**src/rtl/multicycle_pkg.sv**
```systemverilog
// Shared types and constants for the multicycle RISC-V sequencer.
package multicycle_pkg;

  typedef enum logic [2:0] {
    S_FETCH  = 3'd0,
    S_DECODE = 3'd1,
    S_EXEC   = 3'd2,
    S_MEM    = 3'd3,
    S_WB     = 3'd4,
    S_HALT   = 3'd5
  } state_e;

  localparam logic [6:0] OP_R   = 7'h33;
  localparam logic [6:0] OP_I   = 7'h13;
  localparam logic [6:0] OP_LD  = 7'h03;
  localparam logic [6:0] OP_ST  = 7'h23;
  localparam logic [6:0] OP_BR  = 7'h63;
  localparam logic [6:0] OP_JAL = 7'h6F;

  localparam logic [2:0] ALU_ADD = 3'b010;
  localparam logic [2:0] ALU_SUB = 3'b110;

  typedef enum logic [2:0] {
    C_R, C_I, C_LD, C_ST, C_BR, C_JAL, C_BAD
  } iclass_e;

  typedef enum logic [1:0] {
    PC_SEQ, PC_BR, PC_JAL
  } pc_sel_e;

  function automatic iclass_e decode_op(input logic [6:0] op);
    iclass_e c;
    case (op)
      OP_R:    c = C_R;
      OP_I:    c = C_I;
      OP_LD:   c = C_LD;
      OP_ST:   c = C_ST;
      OP_BR:   c = C_BR;
      OP_JAL:  c = C_JAL;
      default: c = C_BAD;
    endcase
    return c;
  endfunction

endpackage

```
**src/rtl/multicycle_pc_next.sv**
```systemverilog
// Next-PC select: sequential, branch-taken, or JAL (offsets in halfwords).
module multicycle_pc_next
  import multicycle_pkg::*;
#(
  parameter int XLEN = 32
) (
  input  logic [XLEN-1:0] pc_i,
  input  logic [XLEN-1:0] imm_i,
  input  logic [XLEN-1:0] jtarget_i,
  input  pc_sel_e         sel_i,
  output logic [XLEN-1:0] pc_o
);

  always_comb begin
    case (sel_i)
      PC_BR:   pc_o = pc_i + (imm_i << 1);
      PC_JAL:  pc_o = pc_i + (jtarget_i << 1);
      default: pc_o = pc_i + XLEN'(4);
    endcase
  end

endmodule

```
**src/rtl/multicycle_ctl.sv**
```systemverilog
// Multicycle sequencer: owns the PC and drives datapath controls from state.
// Define MULTICYCLE_CTL_PERF_EN to add the cycle/instret performance counters.
module multicycle_ctl
  import multicycle_pkg::*;
#(
  parameter int              XLEN     = 32,
  parameter logic [XLEN-1:0] RESET_PC = 32'h28,
  parameter int              CNT_W    = 32
) (
  input  logic            clk,
  input  logic            reset,
  input  logic [31:0]     ins,
  input  logic [XLEN-1:0] imm,
  input  logic [XLEN-1:0] jtarget,
  input  logic            zero,
  input  logic            mem_ready,
  output logic [XLEN-1:0] pc,
  output logic            ir_load,
  output logic            reg_write,
  output logic            alu_src,
  output logic            mem_read,
  output logic            mem_write,
  output logic            mem2reg,
  output logic [2:0]      alu_op,
  output logic [2:0]      state,
  output logic            illegal,
  output logic            retired
`ifdef MULTICYCLE_CTL_PERF_EN
  ,
  output logic [CNT_W-1:0] cycle_cnt,
  output logic [CNT_W-1:0] instret_cnt
`endif
);

  state_e          state_q, state_d;
  iclass_e         cls_q, cls_d;
  logic [XLEN-1:0] pc_q, pc_nxt;
  logic            illegal_q, illegal_d;
  logic            boot_q;
  logic            pc_we;
  pc_sel_e         pc_sel;
  logic            unused_ins;

  assign unused_ins = ^ins[31:7];

  multicycle_pc_next #(.XLEN(XLEN)) u_pc_next (
    .pc_i      (pc_q),
    .imm_i     (imm),
    .jtarget_i (jtarget),
    .sel_i     (pc_sel),
    .pc_o      (pc_nxt)
  );

  always_comb begin
    state_d   = state_q;
    cls_d     = cls_q;
    illegal_d = illegal_q;
    pc_we     = 1'b0;
    pc_sel    = PC_SEQ;
    ir_load   = 1'b0;
    reg_write = 1'b0;
    alu_src   = 1'b0;
    mem_read  = 1'b0;
    mem_write = 1'b0;
    mem2reg   = 1'b0;
    alu_op    = 3'b000;
    retired   = 1'b0;
    case (state_q)
      S_FETCH: begin
        // The first cycle after reset is quiet so controls read all-zero.
        if (!boot_q) begin
          mem_read = 1'b1;
          if (mem_ready) begin
            ir_load = 1'b1;
            cls_d   = decode_op(ins[6:0]);
            state_d = S_DECODE;
          end
        end
      end
      S_DECODE: begin
        if (cls_q == C_BAD) begin
          state_d   = S_HALT;
          illegal_d = 1'b1;
        end else begin
          state_d = S_EXEC;
        end
      end
      S_EXEC: begin
        case (cls_q)
          C_R: begin
            alu_op  = ALU_ADD;
            state_d = S_WB;
          end
          C_I, C_JAL: begin
            alu_src = 1'b1;
            alu_op  = ALU_ADD;
            state_d = S_WB;
          end
          C_LD, C_ST: begin
            alu_src = 1'b1;
            alu_op  = ALU_ADD;
            state_d = S_MEM;
          end
          C_BR: begin
            alu_op  = ALU_SUB;
            retired = 1'b1;
            pc_we   = 1'b1;
            if (zero) pc_sel = PC_BR;
            state_d = S_FETCH;
          end
          default: state_d = S_HALT;
        endcase
      end
      S_MEM: begin
        if (cls_q == C_ST) mem_write = 1'b1;
        else               mem_read  = 1'b1;
        if (mem_ready) begin
          if (cls_q == C_ST) begin
            // Store retires on the accepting cycle only, keeping retired a pulse.
            retired = 1'b1;
            pc_we   = 1'b1;
            state_d = S_FETCH;
          end else begin
            state_d = S_WB;
          end
        end
      end
      S_WB: begin
        reg_write = 1'b1;
        mem2reg   = (cls_q == C_LD);
        retired   = 1'b1;
        pc_we     = 1'b1;
        if (cls_q == C_JAL) pc_sel = PC_JAL;
        state_d   = S_FETCH;
      end
      S_HALT: state_d = S_HALT;
      default: state_d = S_FETCH;
    endcase
  end

  always_ff @(posedge clk) begin
    if (reset) begin
      state_q   <= S_FETCH;
      cls_q     <= C_R;
      pc_q      <= RESET_PC;
      illegal_q <= 1'b0;
      boot_q    <= 1'b1;
    end else begin
      state_q   <= state_d;
      cls_q     <= cls_d;
      illegal_q <= illegal_d;
      boot_q    <= 1'b0;
      if (pc_we) pc_q <= pc_nxt;
    end
  end

  assign pc      = pc_q;
  assign state   = state_q;
  assign illegal = illegal_q;

`ifdef MULTICYCLE_CTL_PERF_EN
  logic [CNT_W-1:0] cyc_q, ret_q;

  always_ff @(posedge clk) begin
    if (reset) begin
      cyc_q <= '0;
      ret_q <= '0;
    end else begin
      cyc_q <= cyc_q + CNT_W'(1);
      if (retired) ret_q <= ret_q + CNT_W'(1);
    end
  end

  assign cycle_cnt   = cyc_q;
  assign instret_cnt = ret_q;
`endif

endmodule

```
**config.mk**
```make
export PLATFORM = ihp-sg13g2
export DESIGN_NAME = multicycle_ctl
export DESIGN_NICKNAME = d
export VERILOG_FILES = /design/src/rtl/multicycle_pkg.sv /design/src/rtl/multicycle_pc_next.sv /design/src/rtl/multicycle_ctl.sv
export SDC_FILE = /design/constraint.sdc
export NUM_CORES = 1
export LEC_CHECK = 0
export BUFFER_PORTS_ARGS = -buffer_cell sg13g2_buf_4
export CORE_ASPECT_RATIO = 1.1
export CORE_UTILIZATION = 40
export CTS_BUF_LIST = sg13g2_buf_8
export CTS_CLUSTER_DIAMETER = 80
export DETAILED_ROUTE_END_ITERATION = 8
export PLACE_DENSITY = 0.67
export SYNTH_ARGS = -nofsm -noshare
export SYNTH_HDL_FRONTEND = slang
export SYNTH_SLANG_ARGS = --single-unit
```
**constraint.sdc**
```tcl
create_clock -name clk -period 5.78 [get_ports clk]
set_input_delay 0.578 -clock clk [delete_from_list [all_inputs] [get_ports clk]]
set_output_delay 0.578 -clock clk [all_outputs]
set_load 0.005 [all_outputs]
```
Yosys cells after proc, flatten, opt, wreduce, memory -nomap -nowiden
Index checks and enable logic that the tools add are counted.
{"block": "totals", "register_bits": 40, "inputBits": 100, "wordCells": 71}
{"block": "op_classes", "n_addsub": 3, "n_eq_ne": 22, "muxes": 31, "n_bitwise": 1, "reduce_logical": 9}
{"op": "$add A32 B32 Y32", "count": 2}
{"op": "$pmux W32 S2", "count": 1}
{"op": "$add A32 B3 Y32 const B", "count": 1}
{"op": "$mux W3", "count": 6}
{"op": "$pmux W3 S6", "count": 1}
{"op": "$mux W1", "count": 16}
{"op": "$eq A3 B3 Y1 const B", "count": 5}
{"op": "$pmux W3 S5", "count": 1}
{"op": "$eq A7 B6 Y1 const B", "count": 2}
{"op": "$eq A7 B7 Y1 const B", "count": 2}
{"op": "$eq A3 B2 Y1 const B", "count": 4}
{"op": "$pmux W3 S3", "count": 1}
{"op": "$eq A7 B2 Y1 const B", "count": 1}
{"op": "$eq A7 B5 Y1 const B", "count": 1}
{"op": "$eq A3 B1 Y1 const B", "count": 2}
{"op": "$logic_not A3 Y1", "count": 2}
{"op": "$ne A2 B2 Y1 const B", "count": 3}
{"op": "$pmux W3 S2", "count": 1}
{"op": "$reduce_and A3 Y1", "count": 2}
{"op": "$reduce_or A5 Y1", "count": 1}
{"op": "$pmux W2 S2", "count": 1}
{"op": "$reduce_or A4 Y1", "count": 1}
{"op": "$pmux W1 S3", "count": 1}
{"op": "$reduce_or A3 Y1", "count": 1}
{"op": "other kinds (7)", "count": 7}

Depth between registers and ports, before layout
Gate-level depths: netlist (run 1).
{"block": "logic_depth", "word_depth": 5, "mapped_depth": 20}

Hierarchy
Synthesis (run 1) repeated with hierarchy kept, for this count alone.
{"block": "hier_totals", "hier_cells": 700, "area_unflattened_um2": 9062.6}
{"module": "multicycle_pc_next", "n_inst": 1, "cells_per_inst": 472, "area_per_inst_um2": 5074.6, "seq_area_each_um2": 0.0}
{"module": "multicycle_ctl", "n_inst": 1, "cells_per_inst": 228, "area_per_inst_um2": 3987.9, "seq_area_each_um2": 1959.6}

Least setup slack after synthesis (run 1)
No wires, ideal clock.
{"block": "synth_path", "path_kind": "input -> register", "startpoint": "in imm[1]", "endpoint": "reg pc_q[26], in the netlist pc[26]", "t_arrival_ns": 2.677, "path_slack_ns": 2.981, "cell_stages": 16, "n_path_buf": 2, "cell_sequence": "buf_1 -> a22oi_1 -> o21ai_1 -> and3_1 -> o21ai_1 -> mux2_1 -> o21ai_1 -> a21o_1 -> buf_8 -> a221oi_1 -> or3_1 -> a221oi_1 -> a21oi_2 -> mux2_1 -> nor4_2 -> mux2_1"}
{"block": "synth_via", "elab_chain_len": 2}
{"element": "from (decl)", "line": "multicycle_ctl.sv:13", "text": "input logic [XLEN-1:0] imm,"}
{"element": "$add A32 B32 Y32", "line": "multicycle_pc_next.sv:16", "text": "PC_BR: pc_o = pc_i + (imm_i << 1);"}
{"element": "$pmux W32 S2", "line": "multicycle_pc_next.sv:15", "text": "case (sel_i)"}
{"element": "to (signal assigned)", "line": "multicycle_ctl.sv:153", "text": "if (pc_we) pc_q <= pc_nxt;"}
{"element": "to (decl)", "line": "multicycle_ctl.sv:37", "text": "logic [XLEN-1:0] pc_q, pc_nxt;"}
No other way between the ends.
A chain may end at the register's enable or synchronous reset.

Worst setup path after layout (run 1)
{"block": "layout_path", "startpoint": "reg state_q[1], in the netlist state[1]", "endpoint": "reg pc_q[29], in the netlist pc[29]"}
{"block": "layout_via", "elab_chain_len": 4, "elab_cells_between_ends": 8, "cone_classes": "eq/ne: 5; mux: 3"}
{"element": "from (decl)", "line": "multicycle_ctl.sv:35", "text": "state_e state_q, state_d;"}
{"element": "from (signal assigned)", "line": "multicycle_ctl.sv:149", "text": "state_q <= state_d;"}
{"element": "$eq A3 B3 Y1 / $eq A3 B2 Y1 (equally long branches)", "line": "multicycle_ctl.sv:68", "text": "case (state_q)"}
{"element": "$pmux W2 S2", "line": "multicycle_ctl.sv:68"}
{"element": "$eq A2 B2 Y1 / $eq A2 B1 Y1 (equally long branches)", "line": "multicycle_pc_next.sv:15"}
{"element": "$pmux W32 S2", "line": "multicycle_pc_next.sv:15"}
Several ways; a longest one is shown, not always the timed one.

==> results.cfg, run 1 <==
[clock_network]
cts_sinks = 39
path_clk_slew_ns = 0.03
root_buffer = buf_8
ctsHoldBuffers = 0
cts_max_path_buffers = 2
cts_resized = 0
cts_buffers = 9
cts_setup_buffers = 0
htreeDepth = 3
cts_tree = built
worstSkewPairLatency_ns = 0.17

[timing]
max-slew-margin-rel_pct = 71.7
setup_viol = 0
rsz0062_at_grt = no
fin_skew_ns = 0.00326
setup_tns_ns = 0
drv_fanout = 0
fin_crit_ns = 3.29
finalHoldViolations = 0
max_slew.worst_pin.slew_ns = 0.710
fmax_ghz = 0.304
worst_slack_ns = 2.49
fin_crit_sh_pct = 56.9
slew_violations = 0

[floorplan]
die_y_um = 188
coreArea_um2 = 21000
nWellTaps = 0
dieArea_um2 = 32800
dieWidth_um = 174
ios = 146
initial_utilization_pct = 40.7
rows = 40

[yosys]
synthCells = 691
synth-seq-cells = 39
synth_area_per_cell_um2 = 12.3
ys.flop_type = dfrbpq_1
syn_area_um2 = 8530
synth_cell_type_count = 37
yosys_warnings = 1
ys_seq_area_share_pct = 22.4

[worst_setup_path]
r2r_slack_ns = 2.49
path_max_fanout = 8
end_kind = flip-flop
arrival_ns = 3.34
cp.required_ns = 5.83
worstSetupPathType = flip-flop to flip-flop
regToRegStartpoint = state[1]
rr_worst_depth = 17
critPathLaunchType = flip-flop
timing.rr.end = pc[29]

[global_route]
track_usage_pct = 8.31
grt_max_degree = 9
antenna_found_initial = 0
grt_pass1_vias = 5003
grt.overflow.total = 0
grt_pass1_wl_um = 32400

[drt]
ant_nets = 0
drt_drc_violations_left = 0
wire_per_inst_um = 24.2
vias = 5126
first_iter_violations = 343
wl_um = 20400
metal2_length_um = 11300
dr_wl_metal4_um = 873
via_per_inst = 6.10
wl_metal3_um = 8150
drtPass1Iterations = 4

[hold_path]
worstHoldStart = illegal
hp-class = flip-flop to flip-flop
holdPathStages = 2
whs_endpoint = illegal

[place]
placed_area_um2 = 10200
pre_cts_ws_ns = 2.52
port_buffers = 116
gp_congestion = 0.525
hpwl_um = 17000

[power]
total_power_mw = 0.848
power_per_cell_area_nw_per_um2 = 81.5
leakagePower_nw = 699
peakVddDrop_uv = 1400

[cells_and_area]
num_antenna_cells = 0
drive_gt1_share_pct = 16.5
final_area_um2 = 10400
syn_to_final_growth_pct = 22.1
fillCellCount = 1352
nets = 942

[outcome]
status = finished, final reports clean

[job]
cap_violations = 0
==> report_power, final <==
part / switching [mW] / internal (mW) / total [mW]
Combinational: 0.134 / 0.117 / 0.250
Clock: 0.0795 / 0.115 / 0.195
Sequential: 0.0143 / 0.389 / 0.403
Total: 0.227 / 0.620 / 0.848
==> registers in the layout, indices dropped and copies added, names as in the netlist <==
| signal | count |
|---|---|
| illegal | 1 |
| boot_q | 1 |
| state | 3 |
| pc | 31 |
| cls_q | 3 |
==> critical path, cell delays in order, from the launching register on <==
cell	delay, ns
dfrbpq_1	0.23
or2_1	0.15
or3_1	0.24
buf_1	0.24
buf_1	0.22
buf_1	0.21
mux2_1	0.27
and2_1	0.13
nor4_2	0.19
nand3b_1	0.15
nand3_1	0.08
o21ai_1	0.12
nor3_1	0.19
nor3_2	0.09
nor2_1	0.09
mux2_1	0.18
a221oi_1	0.18
mux2_1	0.20
==> how the worst max path moves through the flow <==
stage	from	to	slack, ns	cells past startpoint
3_3_place_gp	state[1]	pc[29]	2.61	17
2_1_floorplan	imm[1]	pc[26]	2.98	16
5_1_grt	state[1]	pc[29]	2.21	17
4_1_cts	state[1]	pc[29]	2.51	17
3_5_place_dp	state[1]	pc[29]	2.52	17
6_report	state[1]	pc[29]	2.49	17
==> cells by family (layout without fill, tap and decap cells) <==
family / after synthesis / count (layout) / share of synthesized area (%)
compound gates: 155 / 155 / 18.6
xor+xnor: 49 / 49 / 8.34
buf+inv: 89 / 200 / 9.25
flops: 39 / 39 / 22.4
mux: 42 / 42 / 8.95
other cells: 2 / 41 / 0.170
simple gates: 315 / 315 / 32.3
==> synth_stat cells, drive strengths merged, types with 8 or more instances <==
| library cell | instances | area [um2] |
|---|---|---|
| xnor2 | 36 | 523 |
| buf | 62 | 640 |
| nor4 | 11 | 152 |
| or2 | 13 | 118 |
| nor3 | 25 | 241 |
| a221oi | 8 | 116 |
| and3 | 9 | 114 |
| o21ai | 52 | 472 |
| dfrbpq | 39 | 1910 |
| a21oi | 59 | 568 |
| xor2 | 13 | 189 |
| and2 | 17 | 154 |
| nand3b | 8 | 102 |
| nand2 | 59 | 428 |
| a22oi | 17 | 184 |
| nand2b | 14 | 127 |
| a21o | 19 | 243 |
| nand3 | 22 | 200 |
| inv | 27 | 149 |
| nand4 | 13 | 142 |
| nor2b | 8 | 72.6 |
| mux2 | 42 | 764 |
| nor2 | 106 | 769 |
==> through the flow <==
stage / utilization, % / hold slack, ns / std cells
floorplan: - / 0.289 / 730
global placement: 48.6 / 0.299 / 831
detailed placement: 48.6 / 0.304 / 831
CTS: 49.7 / 0.313 / 841
global route: 49.7 / 0.337 / 841
finish: 49.7 / 0.313 / 841
==> metal layers <==
metal	track usage [%]	part of all wire, %
Metal2	22.8	56
Metal5	0	0.088
Metal3	11.7	40
Metal4	0.0826	4.3
==> placed cells by master, fill, tap and decap left out, types with 14 or more instances in the layout <==
cell type  netlist  routed
a22oi_1         17      17
inv_1           26      27
mux2_1          41      41
nand2_1         59      59
buf_4            3     116
xnor2_1         36      36
and2_1          17      17
a21oi_1         53      53
nor3_1          23      23
nand2b_1        14      14
nand3_1         22      22
tiehi            1      39
a21o_1          18      18
dfrbpq_1        39      39
o21ai_1         52      52
buf_1           46      47
nor2_1         106     106
==> area by class of cell <==
| type | instances | area, um2 | area share [%] |
|---|---|---|---|
| Clock buffer | 9 | 212 | 2.04 |
| Clock inverter | 1 | 5.44 | 0.0523 |
| Inverter | 27 | 149 | 1.43 |
| Multi-Input combinational cell | 561 | 5820 | 55.8 |
| Sequential cell | 39 | 1910 | 18.3 |
| Tie cell | 41 | 298 | 2.86 |
| Timing Repair Buffer | 163 | 2020 | 19.4 |
Power figures use the tool's default switching activity.
==> inputs of run 2 (changes only) <==
ABC_AREA = 1   (was unset)
PLACE_DENSITY = 0.69   (was 0.67)
clock period = 3.1 ns   (was 5.78 ns; I/O delays follow)
==> results.cfg, run 2 <==
[outcome]
status = finished with violations
failed_checks = negative setup slack

[drt]
wl_um = 18700
via_per_inst = 5.41
drt_drc_violations_left = 0
first_iter_violations = 323
vias = 5067
wire_per_inst_um = 20.0
ant_nets = 0
drtPass1Iterations = 4

[worst_setup_path]
crit_slowest_cell = dfrbpq_2
arrival_ns = 3.27
critPathLaunchType = flip-flop
cp.buffers_inverters = 13
cpPeakStageDelay_ns = 0.19
cpLargestDelayFamily = simple AND/OR/NAND/NOR gates
critPathLaunch = state[2]
path_common_cell = nand2_2
regToRegStartpoint = state[2]
worstSetupPathType = flip-flop to flip-flop
end_kind = flip-flop
cp.required_ns = 3.13
path_max_fanout = 6

[timing]
fmax_ghz = 0.309
fin_skew_ns = 0.00360
slew_violations = 0
fin_crit_ns = 3.23
rsz0062_at_grt = yes
max_slew.worst_pin.slew_ns = 0.348
fin_worst_hold_slack_ns = 0.298
drv_fanout = 0
setup_viol = 8
fin_crit_sh_pct = 104
worst_slack_ns = -0.134
finalHoldViolations = 0
max-slew-margin-rel_pct = 86.1

[yosys]
synth_top_area_share_pct = 26.1
synth_cell_type_count = 31
netlist_top_cells_count = 100 x nor2_1, 74 x nand2_1, 65 x inv_1
synthTopCellsByArea = dfrbpq_1 26%, nor2_1 9.9%, nand2_1 7.3%
synth-seq-cells = 39
synthCells = 648
yosysMostFrequentCell = nor2_1
yosys_warnings = 1
synth_top_area_cell = dfrbpq_1
ys.flop_type = dfrbpq_1
synth_area_per_cell_um2 = 11.3
ys_seq_area_share_pct = 26.1
syn_area_um2 = 7320

[job]
cap_violations = 0

[cells_and_area]
drive_gt1_share_pct = 23.8
nets = 1038
mostFrequentLayoutCells = 134 x buf_1, 116 x buf_4, 96 x nor2_1, 64 x inv_1, 63 x nand2_1
largest_register_ffs = 31
final_util_pct = 58.3
ff_latch_area_um2 = 1910
fillCellCount = 1065
num_antenna_cells = 0
multi_input_area_um2 = 4890
final_common_cell = buf_1
syn_to_final_growth_pct = 43.4
final_area_um2 = 10500

[floorplan]
coreArea_um2 = 18000
die_y_um = 177
ios = 146
dieArea_um2 = 29000
nWellTaps = 0
initial_utilization_pct = 40.7
rows = 37
dieWidth_um = 164

[global_route]
grt.overflow.total = 0
grt_util_metal4_pct = 0.701
gr-usage-metal3_pct = 11.8
grt_max_degree = 9
grt.busiest_layer = Metal2
antenna_found_initial = 0
track_usage_pct = 8.73
grt_use_metal2_pct = 23.8
grt_pass1_vias = 4838
grt_pass1_wl_um = 29800

[clock_network]
ctsHoldBuffers = 0
worstSkewPairLatency_ns = 0.17
root_buffer = buf_8
cts_buffers = 9
cts_tree = built
cts_sinks = 39
path_clk_slew_ns = 0.03
htreeDepth = 3
cts_max_path_buffers = 2

[place]
port_buffers = 116
hpwl_um = 14400
placed_area_um2 = 9540
gp_congestion = 0.516

[hold_path]
hp-class = flip-flop to flip-flop
worstHoldStart = illegal

[power]
peakVddDrop_uv = 2100
power_per_cell_area_nw_per_um2 = 134
leakagePower_nw = 528
## run 2: cell count changes after synthesis, moves of 17 or more
cell / previous run / this run
and2_1: 17 / 0
buf_1: 46 / 21
inv_1: 26 / 65
mux2_1: 41 / 0
nand2_2: 0 / 40
nand2b_1: 14 / 39
xnor2_1: 36 / 12
## run 2: where the power goes
part / switching (mW) / internal, mW
clock network: 0.134 / 0.214
registers: 0.0134 / 0.713
logic: 0.162 / 0.167
## run 2: per-stage QoR
stage                     setup slack [ns]  instances  power (mW)   TNS (ns)
final                               -0.134        937        1.41     -0.850
after global routing                -0.462        937        1.47      -4.15
after CTS                        -0.000549        929        1.40  -0.000549
after detailed placement           -0.0873        843        1.03     -0.211
after global placement              0.0143        843        1.02          0
after floorplan                      0.192        687       0.897          0
## run 2: worst paths after layout
kind | cells past startpoint | end | slack (ns)
worst max-delay path | 38 | pc[20] | -0.13
worst min register to register | 2 | illegal | 0.30
worst min-delay path | 2 | illegal | 0.30
worst max register to register | 38 | pc[20] | -0.13
## run 2: final cells by class
cell class / instances / area share, %
flip-flops and latches: 39 / 18.2
clock inverters: 1 / 0.0519
tie cells: 41 / 2.84
clock buffers: 9 / 2.02
repair buffers: 264 / 26.7
inverters: 67 / 3.58
multi-input cells: 516 / 46.6
## run 2: tightest hold or removal path, delay by kind of cell, from the launching register on
family          cells  cell delay [ns]
buf+inv             1             0.03
compound gates      1             0.05
flops               1             0.18
## run 2: logic make-up after synthesis
group           synth area share [%]
simple gates                    42.9
compound gates                  19.7
buf+inv                         7.89
flops                           26.1
xor+xnor                        3.17
other cells                    0.198
## run 2: timing repair
action	CTS	global route
pin swaps	8	25
setup endpoints to repair	4	14
setup buffers	76	33
resized for setup	7	31
gates cloned	0	0
## run 2: per-layer routing
| metal | routed length [um] | share of wire [%] |
|---|---|---|
| Metal4 | 1070 | 5.7 |
| Metal5 | 0 | 0 |
| Metal2 | 10700 | 57 |
| Metal3 | 6970 | 37 |
==> inputs of run 3 (changes only) <==
CORE_UTILIZATION = 35   (was 40)
PLACE_DENSITY = 0.62   (was 0.69)
==> results.cfg, run 3 (synthesized netlist as in run 2, its figures left out) <==
[clock_network]
worstSkewPairLatency_ns = 0.18
htreeDepth = 3
ctsHoldBuffers = 0
root_buffer = buf_8
path_clk_slew_ns = 0.03
cts_tree = built
cts_sinks = 39
cts_buffers = 9
cts_max_path_buffers = 2

[drt]
vias = 5426
drtPass1Iterations = 4
first_iter_violations = 319
drt_drc_violations_left = 0
wl_um = 20700
via_per_inst = 5.45
ant_nets = 0
wire_per_inst_um = 20.8

[floorplan]
dieWidth_um = 173
coreArea_um2 = 20200
dieArea_um2 = 32300
die_y_um = 187
initial_utilization_pct = 36.1
ios = 146
rows = 39
nWellTaps = 0

[outcome]
failed_checks = negative setup slack
status = finished with violations

[cells_and_area]
syn_to_final_growth_pct = 49.8
mostFrequentLayoutCells = 191 x buf_1, 117 x buf_4, 95 x nor2_1, 66 x inv_1, 63 x nand2_1
drive_gt1_share_pct = 22.5
final_area_um2 = 11000
largest_register_ffs = 31
nets = 1096
num_antenna_cells = 0
ff_latch_area_um2 = 1910
final_common_cell = buf_1
finalNonFillerCells = 995
fillCellCount = 1202
final_util_pct = 54.1
multi_input_area_um2 = 4900

[timing]
fin_crit_ns = 3.43
max_slew.worst_pin.slew_ns = 0.376
rsz0062_at_grt = yes
setup_tns_ns = -1.84
slew_violations = 0
worst_slack_ns = -0.334
drv_fanout = 0
fmax_ghz = 0.291
finalHoldViolations = 0
fin_crit_sh_pct = 111
setup_viol = 11
fin_worst_hold_slack_ns = 0.250
fin_skew_ns = 0.00400
max-slew-margin-rel_pct = 85.0

[worst_setup_path]
critPathLaunch = state[2]
critical_path.endpoint = pc[3]
cpPeakStageDelay_ns = 0.20
crit_slowest_cell = dfrbpq_2
critPathLaunchType = flip-flop
timing.rr.end = pc[3]
cp.required_ns = 3.15
r2r_slack_ns = -0.33
rr_worst_depth = 44
regToRegStartpoint = state[2]
arrival_ns = 3.48
worstSetupPathType = flip-flop to flip-flop
path_max_fanout = 4
end_kind = flip-flop
path_common_cell = buf_1

[global_route]
grt_pass1_vias = 5239
grt.overflow.total = 0
antenna_found_initial = 0
grt_pass1_wl_um = 32300
grt_max_degree = 9
track_usage_pct = 8.64

[place]
hpwl_um = 14300
gp_congestion = 0.529
place_inst = 832
pre_cts_ws_ns = -0.113
placed_area_um2 = 9480
port_buffers = 116

[power]
peakVddDrop_uv = 4900
power_per_cell_area_nw_per_um2 = 131
leakagePower_nw = 648
total_power_mw = 1.44

[job]
cap_violations = 0

[hold_path]
hp-class = input pin to flip-flop
[run 3: changes by cell type in the layout (fill, tap and decap cells not counted), sizes merged]
cell,delta
buf,+58
[run 3: cell type report]
type | instances | area share [%]
timing repair buffer | 322 | 29.7
multi-input combinational | 516 | 44.7
clock inverter | 1 | 0.0497
clock buffer | 9 | 1.94
tie | 41 | 2.72
inverter | 67 | 3.40
sequential | 39 | 17.5
[run 3: routing by layer]
layer	up-vias	track usage, %	routed length (um)
Metal5	-	0	0
Metal4	0	0.841	1270
Metal3	210	11.4	7820
Metal2	2387	24.3	11600
Metal1	2829	-	-
[run 3: critical path: cells and delay by family (launching register included)]
kind,cells,cell delay [ns]
buf+inv,34,2.35
simple gates,9,0.69
compound gates,1,0.06
flops,1,0.20
[run 3: power by group]
part / internal, mW / switching, mW / total, mW
clock: 0.214 / 0.144 / 0.359
combinational: 0.179 / 0.174 / 0.354
sequential: 0.713 / 0.0138 / 0.727
total: 1.11 / 0.332 / 1.44
[run 3: what timing repair did]
item / in CTS / in global routing
setup buffers: 159 / 61
setup endpoints to repair: 5 / 17
gates resized for setup: 8 / 28
pin swaps: 12 / 28
[run 3: worst min-delay path by stage]
stage	end	slack (ns)	startpoint	cells past startpoint
after CTS	boot_q	0.24	reset	1
after floorplan	illegal	0.28	illegal	2
after global routing	boot_q	0.23	reset	1
final	boot_q	0.25	reset	1
after global placement	illegal	0.29	illegal	2
after detailed placement	illegal	0.29	illegal	2
